==> src/rtl/ones_gen_pkg.sv <==
// ones_gen_pkg
//   Shared types and defaults for the ones-pattern generator.
//   - ones_gen_state_t : control FSM states (S1 idle, S2 build, S3 done)
//   - ONES_W / ONES_CW : default pattern width and count width
package ones_gen_pkg;

    localparam int ONES_W  = 8;
    localparam int ONES_CW = $clog2(ONES_W + 1);

    typedef enum logic [1:0] {
        S1 = 2'b00,   // idle: continuously load count, clear pattern
        S2 = 2'b01,   // build: shift one '1' in per cycle
        S3 = 2'b10    // done: hold pattern until start drops
    } ones_gen_state_t;

endpackage

==> src/rtl/ones_gen_datapath.sv <==
// ones_gen_datapath
//   Count register, pattern shift register and clamp logic for the
//   ones-pattern generator. The controller drives two enables.
//   Optional: `define ONES_GEN_SAT_FLAG_EN adds the err_q saturation flag.
// Ports
//   clk         in   clock
//   reset       in   async active-low reset
//   load_data_i in   load cnt <= min(count_i, W), pattern <= 0
//   shift_dec_i in   shift a '1' into pattern LSB, cnt <= cnt-1
//   count_i     in   requested number of ones
//   pattern_o   out  current pattern register
//   cnt_eq_0_o  out  remaining count is zero
//   err_q_o     out  last load was clamped (macro only)
module ones_gen_datapath
    import ones_gen_pkg::*;
#(
    parameter int W  = ONES_W,
    parameter int CW = $clog2(W + 1)
) (
    input  logic          clk,
    input  logic          reset,
    input  logic          load_data_i,
    input  logic          shift_dec_i,
    input  logic [CW-1:0] count_i,
    output logic [W-1:0]  pattern_o,
    output logic          cnt_eq_0_o
`ifdef ONES_GEN_SAT_FLAG_EN
   ,output logic          err_q_o
`endif
);

    localparam logic [CW-1:0] W_CNT = CW'(W);

    logic [CW-1:0] cnt_q, cnt_d;
    logic [W-1:0]  pattern_q, pattern_d;
    logic          over_w;
    logic [CW-1:0] cnt_clamped;

    // Requests above W saturate so the pattern never wraps.
    assign over_w      = (count_i > W_CNT);
    assign cnt_clamped = over_w ? W_CNT : count_i;
    assign cnt_eq_0_o  = (cnt_q == '0);
    assign pattern_o   = pattern_q;

    always_comb begin
        cnt_d     = cnt_q;
        pattern_d = pattern_q;
        if (load_data_i) begin
            cnt_d     = cnt_clamped;
            pattern_d = '0;
        end else if (shift_dec_i) begin
            cnt_d     = cnt_q - CW'(1);
            pattern_d = {pattern_q[W-2:0], 1'b1};
        end
    end

    always_ff @(posedge clk or negedge reset) begin
        if (!reset) begin
            cnt_q     <= '0;
            pattern_q <= '0;
        end else begin
            cnt_q     <= cnt_d;
            pattern_q <= pattern_d;
        end
    end

`ifdef ONES_GEN_SAT_FLAG_EN
    logic err_q;

    always_ff @(posedge clk or negedge reset) begin
        if (!reset)           err_q <= 1'b0;
        else if (load_data_i) err_q <= over_w;
    end

    assign err_q_o = err_q;
`endif

endmodule

==> src/rtl/ones_pattern_gen.sv <==
// ones_pattern_gen
//   Builds a W-bit word holding N ones (LSB-justified), one shift per
//   cycle, under a start/done handshake. Control FSM lives here; the
//   datapath is ones_gen_datapath.
//   Optional: `define ONES_GEN_SAT_FLAG_EN adds the err output.
// Ports
//   clk      in   clock
//   reset    in   async active-low reset
//   start    in   level handshake: high starts job, low releases done
//   count_in in   requested number of ones, sampled while idle
//   pattern  out  generated word, valid while done=1
//   done     out  high in S3 only
//   err      out  clamp happened on this job (macro only)
module ones_pattern_gen
    import ones_gen_pkg::*;
#(
    parameter int W  = ONES_W,
    parameter int CW = $clog2(W + 1)
) (
    input  logic          clk,
    input  logic          reset,
    input  logic          start,
    input  logic [CW-1:0] count_in,
    output logic [W-1:0]  pattern,
    output logic          done
`ifdef ONES_GEN_SAT_FLAG_EN
   ,output logic          err
`endif
);

    ones_gen_state_t ps_q, ps_d;
    logic            load_data;
    logic            shift_dec;
    logic            cnt_eq_0;

    always_ff @(posedge clk or negedge reset) begin
        if (!reset) ps_q <= S1;
        else        ps_q <= ps_d;
    end

    // Enables are Mealy on ps/start/cnt_eq_0; done is Moore on ps only.
    always_comb begin
        ps_d      = ps_q;
        load_data = 1'b0;
        shift_dec = 1'b0;
        case (ps_q)
            S1: begin
                // The load is suppressed on the edge that leaves idle.
                if (start) ps_d = S2;
                else       load_data = 1'b1;
            end
            S2: begin
                if (cnt_eq_0) ps_d = S3;
                else          shift_dec = 1'b1;
            end
            S3: begin
                if (!start) ps_d = S1;
            end
            default: begin
                // Unused encoding recovers to idle with a fresh load.
                ps_d      = S1;
                load_data = 1'b1;
            end
        endcase
    end

    assign done = (ps_q == S3);

`ifdef ONES_GEN_SAT_FLAG_EN
    logic err_q;
`endif

    ones_gen_datapath #(
        .W  (W),
        .CW (CW)
    ) u_dp (
        .clk         (clk),
        .reset       (reset),
        .load_data_i (load_data),
        .shift_dec_i (shift_dec),
        .count_i     (count_in),
        .pattern_o   (pattern),
        .cnt_eq_0_o  (cnt_eq_0)
`ifdef ONES_GEN_SAT_FLAG_EN
       ,.err_q_o     (err_q)
`endif
    );

`ifdef ONES_GEN_SAT_FLAG_EN
    assign err = err_q & done;
`endif

endmodule

==> config.mk <==
export PLATFORM = asap7
export DESIGN_NAME = ones_pattern_gen
export DESIGN_NICKNAME = d
export VERILOG_FILES = /design/src/rtl/ones_gen_pkg.sv /design/src/rtl/ones_gen_datapath.sv /design/src/rtl/ones_pattern_gen.sv
export SDC_FILE = /design/constraint.sdc
export NUM_CORES = 1
export LEC_CHECK = 0
export BUFFER_PORTS_ARGS = -buffer_cell BUFx4_ASAP7_75t_R
export CORE_UTILIZATION = 35
export CORNER = BC
export DETAILED_ROUTE_END_ITERATION = 12
export SYNTH_ARGS = -nofsm -noshare
export SYNTH_HDL_FRONTEND = slang
export SYNTH_HIERARCHICAL = 1
export SYNTH_MINIMUM_KEEP_SIZE = 0
export SYNTH_SLANG_ARGS = --single-unit
==> constraint.sdc <==
# times in ps, capacitances in fF
create_clock -name clk -period 220 [get_ports clk]
set_input_delay 0 -clock clk [delete_from_list [all_inputs] [get_ports clk]]
set_output_delay 0 -clock clk [all_outputs]
set_load 5 [all_outputs]
==> implementation parameters, run 1 <==
Parameter                              Value

Floorplan
  Placement row count ... 19
  Starting utilization of the core area ... approximately 37%
  Horizontal die dimension ... 7.44 µm
  Full die area ... 55.3 µm²
  Die Span Y ... ~7.4 µm
  Io pins ... 16
  Core area ... 27.7 µm²

STA
  Max-slew violation count ... 0
  Worst slew margin ... approximately 83%
  Setup tns final ... 0 ps
  Fmax ... a little over 5 GHz
  Setup repair after global routing missed its margin ... no
  Number of failing hold endpoints at the final stage ... 0
  PnR worst setup slack ... about 23 ps
  Share of the clock period used by the worst path after layout ... 89.6%
  Worst slew pin tran ... between 50 and 60 ps
  Setup-failing EPs final ... 0
  Clock Skew ... roughly 2 ps
  Shortest period the worst path allows ... 197 ps

Power
  Worst IR drop on VDD ... 16700 µV
  Internal Dissipation ... 0.427 mW
  Portion of total power attributed to sequential cells ... a little under a third
  Share of total power in the clock network ... 10.1%
  Switching portion of total power ... just under 40%
  Combinational power share ... about three fifths
  Power Density ... ~48000 nW/µm²
  Leakage power summed over all cells ... around 7 nW
  Switching pwr ... approximately 0.27 mW

Setup path
  Worst R2R Path Depth ... 7
  Crit Path Max Fanout ... 17
  Worst flop-to-flop path startpoint ... u_dp/cnt_q[0]
  Required time at the endpoint of the critical path ... between 200 and 250 ps
  Critical Path Source ... u_dp/cnt_q[0]
  Kind of critical path ... register to register
  Kind of end point of the critical path ... register
  Critical Path Source Type ... register
  Crit path arrival time ... about 220 ps

Detailed routing
  Detailed-route vias per instance ... a little over 5
  Average wire per cell in the routed design ... around 1.2 µm
  Detailed router's first-iteration violation count ... 9
  ANT nets after route ... 0
  DR vias ... 750
  Count of unresolved DRC violations after routing ... 0
  First-pass detailed-route iteration total ... 2
  Total routed wirelength ... around 180 µm

Finish
  Antenna fix cells ... 0
  Proportion of layout cells with a drive suffix above 1 ... about 46%
  Signed area change from the synthesized netlist to the final layout ... 40.7%
  NumNets Final ... 118
  Fill cell total of the finished layout ... 157
  Final core occ ... between 50% and 60%

Clocking
  Clock tree root driver cell ... BUFx2_ASAP7_75t_R
  H-Tree Depth ... 1
  Hold-fix buffers at CTS ... 12
  Buffers from clock root to sink, at most ... 2
  Clock transition at the registers of the reported paths ... ~19 ps
  Clock insertion delay at the later pin of the skew report ... about 31 ps
  Num CTS Buffers ... 3
  Gates resized, CTS repair ... 0
  CTS tree ... built
  Post-CTS setup repair buffer count ... 0
  Number of clock sinks seen by CTS ... 14

Hold path
  Hold path cells ... 3
  Launch instance of the worst min-delay path ... start
  HP Class ... input pin to register

Yosys
  Post-synthesis adder-cell area fraction ... 0%
  Cell count after synthesis ... 69
  Count of unique library cells instantiated by Yosys ... 24
  Combinational family with the most area after synthesis ... compound AO/OA/AOI/OAI gates
  Synthesized area per cell ... 0.150 µm²
  Post-synthesis share of cell area spent on and, or, nand and nor gates ... between 10% and 20%
  Post-synthesis compound-gate area fraction ... 18.6%
  Flip-flop and latch count after synthesis ... 14
  Fraction of synthesized cell area in xor and xnor cells ... ~4.9%
  Synthesis warning total ... 33
  Sequential-to-total area share from yosys stat ... about half
  Post-synth design cell area ... just over 10 µm²

Global routing
  Maximum number of pins on one net before global-route repair ... 18
  Total global routing track utilization ... under 10%
  Overflow left after global routing ... 0
  Vias in the first global route ... ~730
  Global-route wire length before repair ... 303 µm

Placed design
  DP Wirelength ... roughly 130 µm
  Global placement routability congestion ... between 0.4 and 0.5
  Worst-case setup slack after placement ... between 20 and 30 ps
  IO buf count ... 15

Status
  Result of the run ... finished, final reports clean

Run
  Number of max-capacitance violations reported ... 0
power by group through the flow:
stage	registers, mW	clock network [mW]	logic [mW]
after floorplan	0.218	0	0.344
after detailed placement	0.223	0	0.401
final	0.221	0.0705	0.407
after global placement	0.223	0	0.398
after global routing	0.223	0.0744	0.422
after CTS	0.220	0.0711	0.409
synthesized netlist by cell type:
cell | instances | area, µm²
BUFx3_ASAP7_75t_R | 1 | 0.0875
TIEHIx1_ASAP7_75t_R | 2 | 0.0875
AND2x2_ASAP7_75t_R | 1 | 0.0875
OA21x2_ASAP7_75t_R | 2 | 0.204
AND2x4_ASAP7_75t_R | 1 | 0.146
NAND2x1_ASAP7_75t_R | 8 | 0.700
OAI21x1_ASAP7_75t_R | 1 | 0.117
AND3x2_ASAP7_75t_R | 1 | 0.102
AOI21x1_ASAP7_75t_R | 2 | 0.233
BUFx2_ASAP7_75t_R | 1 | 0.0729
AO22x1_ASAP7_75t_R | 1 | 0.131
AND4x1_ASAP7_75t_R | 2 | 0.204
INVx1_ASAP7_75t_R | 11 | 0.481
AO21x2_ASAP7_75t_R | 3 | 0.306
INVx2_ASAP7_75t_R | 1 | 0.0583
OR3x1_ASAP7_75t_R | 1 | 0.0875
XNOR2x2_ASAP7_75t_R | 1 | 0.160
DFFASRHQNx1_ASAP7_75t_R | 14 | 5.31
XNOR2x1_ASAP7_75t_R | 1 | 0.175
XOR2x1_ASAP7_75t_R | 1 | 0.175
INVx4_ASAP7_75t_R | 1 | 0.0875
OA211x2_ASAP7_75t_R | 8 | 0.933
BUFx6f_ASAP7_75t_R | 1 | 0.146
AND3x1_ASAP7_75t_R | 3 | 0.262
cells by family after synthesis:
kind of cell,after synthesis
AOI/OAI and AO/OA,17
xor gates and xnor gates,3
buffers and inverters,16
DFF,14
other,2
and+or+nand+nor,17
worst max-delay path: stages (launching register included):
cell and delay (ps):
DFFASRHQNx1_ASAP7_75t_R 56, AND4x1_ASAP7_75t_R 34, INVx1_ASAP7_75t_R 8, AND3x1_ASAP7_75t_R 17, BUFx3_ASAP7_75t_R 26, AOI21x1_ASAP7_75t_R 13
OA21x2_ASAP7_75t_R 17, AO21x2_ASAP7_75t_R 12
flip-flops by register name (all words and copies together) (netlist names):
name	count
u_dp/pattern_o	8
u_dp/cnt_q	4
ps_q	2
worst paths after layout:
kind	slack, ps	end
max in group asynchronous	200	u_dp/pattern_o[2]
worst max-delay path	23	u_dp/cnt_q[1]
worst min-delay path	5	ps_q[0]
min in group asynchronous	10	u_dp/cnt_q[3]
worst max register to register	23	u_dp/cnt_q[1]
worst min register to register	52	u_dp/cnt_q[3]
metrics by stage:
stage	hold WS [ps]	instance area, µm²	cells	total power [mW]
floorplan	-16.9	10.9	81	0.562
global placement	9.83	13.3	132	0.621
detailed placement	9.69	13.3	132	0.625
CTS	3.61	14.6	148	0.700
global route	2.96	14.6	148	0.719
finish	4.60	14.6	148	0.698
area by class of cell:
| class | instances | area (µm²) | area share [%] |
|---|---|---|---|
| sequential | 14 | 5.31 | 36.4 |
| multi-input combinational | 37 | 4.02 | 27.6 |
| timing repair buffer | 28 | 2.49 | 17.1 |
| clock buffer | 4 | 0.394 | 2.70 |
| tap | 38 | 1.11 | 7.61 |
| inverter | 13 | 0.627 | 4.30 |
| tie | 14 | 0.612 | 4.20 |
cells in the final DEF, fill, tap and decap left out:
cell type / count
BUFx2_ASAP7_75t_R: 15
BUFx8_ASAP7_75t_R: 1
TIEHIx1_ASAP7_75t_R: 14
NAND2x1_ASAP7_75t_R: 8
OA21x2_ASAP7_75t_R: 2
DFFASRHQNx1_ASAP7_75t_R: 14
AND3x2_ASAP7_75t_R: 1
AO21x2_ASAP7_75t_R: 3
AO22x1_ASAP7_75t_R: 1
INVx4_ASAP7_75t_R: 1
OA211x2_ASAP7_75t_R: 8
XNOR2x1_ASAP7_75t_R: 1
OR3x1_ASAP7_75t_R: 1
AND3x1_ASAP7_75t_R: 3
AOI21x1_ASAP7_75t_R: 2
BUFx3_ASAP7_75t_R: 1
XOR2x1_ASAP7_75t_R: 1
AND2x2_ASAP7_75t_R: 1
INVx1_ASAP7_75t_R: 11
AND4x1_ASAP7_75t_R: 2
XNOR2x2_ASAP7_75t_R: 1
AND2x4_ASAP7_75t_R: 1
INVx2_ASAP7_75t_R: 1
OAI21x1_ASAP7_75t_R: 1
BUFx4_ASAP7_75t_R: 15
layer usage:
metal	track usage, %	up-vias	wire [µm]
M1	-	287	-
M2	8.15	422	65
M3	8.40	30	93
M4	1.45	11	10
M5	2.96	0	10
M6	0	0	0
M7	0	-	0
Note: power is estimated with default switching activity, not from simulation.
==> run 2, diff against run 1 <==
--- a/config.mk
+++ b/config.mk
@@ -9,5 +9,7 @@
 export CORE_UTILIZATION = 35
 export CORNER = BC
+export CTS_CLUSTER_SIZE = 30
 export DETAILED_ROUTE_END_ITERATION = 12
+export PLACE_DENSITY = 0.61
 export SYNTH_ARGS = -nofsm -noshare
 export SYNTH_HDL_FRONTEND = slang
==> constraint.sdc (replaced) <==
# times in ps, capacitances in fF
create_clock -name clk -period 220 [get_ports clk]
set_input_delay 0 -clock clk [delete_from_list [all_inputs] [get_ports clk]]
set_output_delay 0 -clock clk [all_outputs]
set_load 2 [all_outputs]
==> run 2 against run 1 <==
Net effect: cell count unchanged; power down 5.0%; routed wire length down 8.3%; clock skew down 0.13 ps; worst setup slack better by 5.4 ps; sequential share of layout area unchanged; fmax up 2.8%; register-to-register slack better by 5 ps; worst hold slack better by 0.71 ps; critical endpoint is now u_dp/cnt_q[0]; largest power group unchanged; highest routed layer unchanged.
==> implementation parameters, run 2 (synthesized netlist as in run 1, its figures left out) <==
Parameter                              Value

Floorplan
  Horizontal die dimension ... ~7.4 µm
  Die Span Y ... roughly 7.4 µm
  Placement row count ... 19
  Core area ... between 20 and 30 µm²
  Starting utilization of the core area ... 37.4%
  Full die area ... around 55 µm²
  Io pins ... 16

Clocking
  Buffers from clock root to sink, at most ... 2
  Clock tree root driver cell ... BUFx2_ASAP7_75t_R
  Clock insertion delay at the later pin of the skew report ... between 30 and 40 ps
  CTS tree ... built
  H-Tree Depth ... 1
  Gates resized, CTS repair ... 0
  Number of clock sinks seen by CTS ... 14
  Clock transition at the registers of the reported paths ... approximately 19 ps
  Num CTS Buffers ... 3

Finish
  Most used cells in the layout excluding fill and tap cells ... 15 x BUFx2_ASAP7_75t_R, 15 x BUFx4_ASAP7_75t_R, 14 x DFFASRHQNx1_ASAP7_75t_R, 14 x TIEHIx1_ASAP7_75t_R, 11 x INVx1_ASAP7_75t_R
  Proportion of layout cells with a drive suffix above 1 ... around 46%
  Antenna fix cells ... 0
  Final core occ ... between 50% and 60%
  Fill cell total of the finished layout ... 149
  Flip-flop count of the largest register after layout ... 8
  Final std cell area, no fill ... about 15 µm²
  Final Non-Filler Cells ... approximately 150
  NumNets Final ... about 120
  Signed area change from the synthesized netlist to the final layout ... 40.7%

Setup path
  Reg-to-reg setup timing slack ... approximately 28 ps
  Critical Path Source ... u_dp/cnt_q[0]
  Worst flop-to-flop path startpoint ... u_dp/cnt_q[0]
  Required time at the endpoint of the critical path ... approximately 240 ps
  Crit path arrival time ... between 200 and 250 ps
  Critical Path Source Type ... register
  Kind of critical path ... register to register
  Kind of end point of the critical path ... register
  Crit Path Max Fanout ... 17

STA
  Fmax ... about 5.2 GHz
  Number of failing hold endpoints at the final stage ... 0
  Hold Slack ... between 5 and 6 ps
  Clock Skew ... around 1.9 ps
  Worst slew pin tran ... 57.6 ps
  Share of the clock period used by the worst path after layout ... 87.1%
  PnR worst setup slack ... ~28 ps
  Setup tns final ... 0 ps
  Max-slew violation count ... 0
  Setup-failing EPs final ... 0
  Shortest period the worst path allows ... approximately 190 ps
  Worst slew margin ... between 80 and 90%
  Setup repair after global routing missed its margin ... no

Power
  Power Density ... around 46000 nW/µm²
  Leakage power summed over all cells ... 7.00 nW
  Post-layout total power ... 0.663 mW
  Worst IR drop on VDD ... between 15000 and 20000 µV

Global routing
  Overflow left after global routing ... 0
  Global-route wire length before repair ... 290 µm
  Total global routing track utilization ... between 4 and 5%
  Vias in the first global route ... 726
  Maximum number of pins on one net before global-route repair ... 18

Run
  Number of max-capacitance violations reported ... 0

Placed design
  Placed cell count ... 132
  DP Wirelength ... 124 µm
  Worst-case setup slack after placement ... slightly below 30 ps
  Global placement routability congestion ... 0.471
  IO buf count ... 15
  Placed cell areas ... 13.3 µm²

Detailed routing
  Total routed wirelength ... ~170 µm
  ANT nets after route ... 0
  DR vias ... 737
  Average wire per cell in the routed design ... between 1 and 1.5 µm
  First-pass detailed-route iteration total ... 2
  Detailed router's first-iteration violation count ... 17
  Detailed-route vias per instance ... approximately 5
  Count of unresolved DRC violations after routing ... 0

Hold path
  Launch instance of the worst min-delay path ... start
  HP Class ... input pin to register

Status
  Result of the run ... finished, final reports clean
==> run 2: area by class of cell <==
class	instances	area, µm²	share of cell area (%)
repair buffers	28	2.49	17.1
multi-input cells	37	4.02	27.6
flip-flops and latches	14	5.31	36.4
clock buffers	4	0.394	2.70
well taps	38	1.11	7.61
tie cells	14	0.612	4.20
inverters	13	0.627	4.30
==> run 2: worst paths after layout <==
check                                         end  cells after the start
max in group asynchronous                 ps_q[0]                      4
min in group asynchronous       u_dp/pattern_o[0]                      4
worst max register to register      u_dp/cnt_q[0]                      6
worst max-delay path                u_dp/cnt_q[0]                      6
worst min register to register      u_dp/cnt_q[3]                      2
worst min-delay path                      ps_q[0]                      3
==> run 2: repair_timing <==
action	in CTS	in global routing
hold buffers	12	0
endpoints found under the hold margin	20	0
setup buffers	0	0
==> run 2: where the power goes <==
group | internal, mW | switching [mW]
sequential | 0.173 | 0.0466
combinational | 0.215 | 0.158
clock | 0.0387 | 0.0315
total | 0.427 | 0.236
==> run 2: worst max-delay path: stages, from the launching register on <==
cell,delay [ps]
DFFASRHQNx1_ASAP7_75t_R,55
AND4x1_ASAP7_75t_R,33
INVx1_ASAP7_75t_R,8
AND3x1_ASAP7_75t_R,16
BUFx3_ASAP7_75t_R,26
XNOR2x2_ASAP7_75t_R,25
AO22x1_ASAP7_75t_R,16
==> run 2: metal layers <==
layer	up-vias	routed length [µm]	GRT usage (%)
M5	0	13	3.18
M2	398	62	8.24
M7	-	0	0
M3	39	76	7.52
M6	0	0	0
M4	12	13	0.942
M1	288	-	-
==> run 3, diff against run 2 <==
CORE_UTILIZATION = 53   (was 35)
GPL_TIMING_DRIVEN = 1   (was default)
PLACE_DENSITY = 0.83   (was 0.61)
RECOVER_POWER = 25   (was default)
==> run 3 against run 2 <==
Net effect: register-to-register slack hardly changed; cell count down 4.1%; largest cell class unchanged; worst hold slack worse by 0.26 ps; sequential cell count stayed put; critical path depth increased by 1; final area fell by 1.1%; critical endpoint is now u_dp/cnt_q[1].
==> implementation parameters, run 3 (synthesized netlist as in run 1, its figures left out) <==
Parameter                              Value

Setup path
  Worst R2R Path Depth ... 7
  Kind of critical path ... register to register
  Worst flop-to-flop path startpoint ... u_dp/cnt_q[0]
  Buffering stage count on the worst path with inverters included ... 2
  Required time at the endpoint of the critical path ... 240 ps
  Highest-delay cell along the critical path ... DFFASRHQNx1_ASAP7_75t_R
  Crit-path cells ... AND4x1 -> INVx1 -> AND3x1 -> BUFx3 -> AOI21x1 -> OA21x2 -> AO21x2
  Kind of end point of the critical path ... register
  Crit Path Max Fanout ... 9
  Endpoint of the worst register-to-register path ... u_dp/cnt_q[1]
  Critical Path Source Type ... register
  Delay of the slowest critical-path stage ... approximately 57 ps
  Reg-to-reg setup timing slack ... approximately 28 ps
  Crit path arrival time ... between 200 and 250 ps
  Cell family contributing the most delay on the critical path ... flip-flops

Clocking
  Clock insertion delay at the later pin of the skew report ... 31 ps
  H-Tree Depth ... 1
  Number of clock sinks seen by CTS ... 14
  Clock transition at the registers of the reported paths ... ~19 ps
  Post-CTS setup repair buffer count ... 0
  Num CTS Buffers ... 3
  Buffers from clock root to sink, at most ... 2
  Clock tree root driver cell ... BUFx2_ASAP7_75t_R
  Gates resized, CTS repair ... 0
  Hold-fix buffers at CTS ... 11
  CTS tree ... built

STA
  Worst slew margin ... between 80% and 90%
  Number of failing hold endpoints at the final stage ... 0
  Shortest period the worst path allows ... roughly 190 ps
  Share of the clock period used by the worst path after layout ... approximately 87%
  Max-slew violation count ... 0
  Clock Skew ... about 2.2 ps
  Fmax ... between 5 and 6 GHz
  Setup tns final ... 0 ps
  Hold Slack ... around 5.0 ps
  Setup repair after global routing missed its margin ... no
  Setup-failing EPs final ... 0
  Worst slew pin tran ... between 50 and 60 ps

Placed design
  Placed cell areas ... between 10 and 15 µm²
  DP Wirelength ... 125 µm
  IO buf count ... 15
  Global placement routability congestion ... a little under 0.5

Finish
  Signed area change from the synthesized netlist to the final layout ... 39.2%
  Flip-flop count of the largest register after layout ... 8
  Final std cell area, no fill ... between 10 and 15 µm²
  Fill cell total of the finished layout ... 95
  Proportion of layout cells with a drive suffix above 1 ... 46.4%
  Most used cells in the layout excluding fill and tap cells ... 15 x BUFx4_ASAP7_75t_R, 14 x BUFx2_ASAP7_75t_R, 14 x DFFASRHQNx1_ASAP7_75t_R, 14 x TIEHIx1_ASAP7_75t_R, 11 x INVx1_ASAP7_75t_R
  NumNets Final ... 118
  Antenna fix cells ... 0
  Total area of sequential cells ... 5.31 µm²
  Most common cell after layout, fill and taps aside ... BUFx4_ASAP7_75t_R
  Combined area of the multi-input logic cells ... approximately 4.0 µm²

Detailed routing
  Total routed wirelength ... around 170 µm
  First-pass detailed-route iteration total ... 2
  Detailed router's first-iteration violation count ... 20
  Count of unresolved DRC violations after routing ... 0
  Average wire per cell in the routed design ... 1.21 µm
  DR vias ... approximately 750
  Detailed-route vias per instance ... roughly 5.3
  ANT nets after route ... 0

Hold path
  Min-Delay Endpoint ... ps_q[0]
  HP Class ... input pin to register
  Launch instance of the worst min-delay path ... start
  Hold path cells ... 3

Floorplan
  Core area ... between 15 and 20 µm²
  Die Span Y ... ~6.4 µm
  Full die area ... approximately 40 µm²
  Placement row count ... 16
  Starting utilization of the core area ... between 50 and 60%
  Horizontal die dimension ... ~6.4 µm
  Io pins ... 16

Global routing
  Total global routing track utilization ... approximately 5.6%
  Global-route wire length before repair ... 302 µm
  Maximum number of pins on one net before global-route repair ... 15
  Overflow left after global routing ... 0
  Vias in the first global route ... between 700 and 800

Power
  Power Density ... approximately 47000 nW/µm²
  Leakage power summed over all cells ... 7.01 nW
  Post-layout total power ... between 0.6 and 0.7 mW
  Worst IR drop on VDD ... roughly 14000 µV

Status
  Result of the run ... finished, final reports clean

Run
  Number of max-capacitance violations reported ... 0
run 3: cell types whose count changed in the layout (fill, tap and decap cells not counted):
| cell | previous run | this run |
|---|---|---|
| BUFx3_ASAP7_75t_R | 1 | 2 |
| BUFx2_ASAP7_75t_R | 15 | 14 |
run 3: area by class of cell:
type / count / share of cell area, %
inverters: 13 / 4.35
repair buffers: 28 / 17.4
tie cells: 14 / 4.25
flip-flops and latches: 14 / 36.8
well taps: 32 / 6.48
multi-input cells: 37 / 27.9
clock buffers: 4 / 2.73
run 3: worst max path at each step:
| stage | startpoint | end | cells past startpoint |
|---|---|---|---|
| finish | u_dp/cnt_q[0] | u_dp/cnt_q[1] | 7 |
| global route | u_dp/cnt_q[0] | u_dp/cnt_q[1] | 7 |
| CTS | u_dp/cnt_q[0] | u_dp/cnt_q[0] | 6 |
| detailed placement | u_dp/cnt_q[0] | u_dp/cnt_q[0] | 6 |
| global placement | u_dp/cnt_q[0] | u_dp/cnt_q[0] | 6 |
| floorplan | u_dp/cnt_q[0] | u_dp/cnt_q[2] | 7 |
run 3: worst register-to-register path, stage delays in order (launching register included):
cell                     delay (ps)
DFFASRHQNx1_ASAP7_75t_R          57
AND4x1_ASAP7_75t_R               34
INVx1_ASAP7_75t_R                 8
AND3x1_ASAP7_75t_R               19
BUFx3_ASAP7_75t_R                23
AOI21x1_ASAP7_75t_R              12
OA21x2_ASAP7_75t_R               17
AO21x2_ASAP7_75t_R               11
run 3: stage by stage:
step / util (%) / cells / worst slack, ps
global route: 76.2 / 142 / 22.1
global placement: 69.9 / 127 / 36.9
floorplan: - / 81 / 34.3
CTS: 76.2 / 142 / 31.7
finish: 76.2 / 142 / 28.3
detailed placement: 69.9 / 127 / 33.5
run 3: per-layer routing:
metal  track usage, %  routed length, µm  vias to the layer above
M1                  -                  -                      288
M2               11.5                 62                      414
M3               11.0                 87                       41
M4               2.32                 13                       11
M5               2.48                  8                        0
M6                  0                  0                        0
M7                  0                  0                        -
run 3: report_power, final:
part / internal, mW / switching (mW)
registers: 0.173 / 0.0484
logic: 0.221 / 0.163
clock network: 0.0387 / 0.0308
total: 0.433 / 0.242
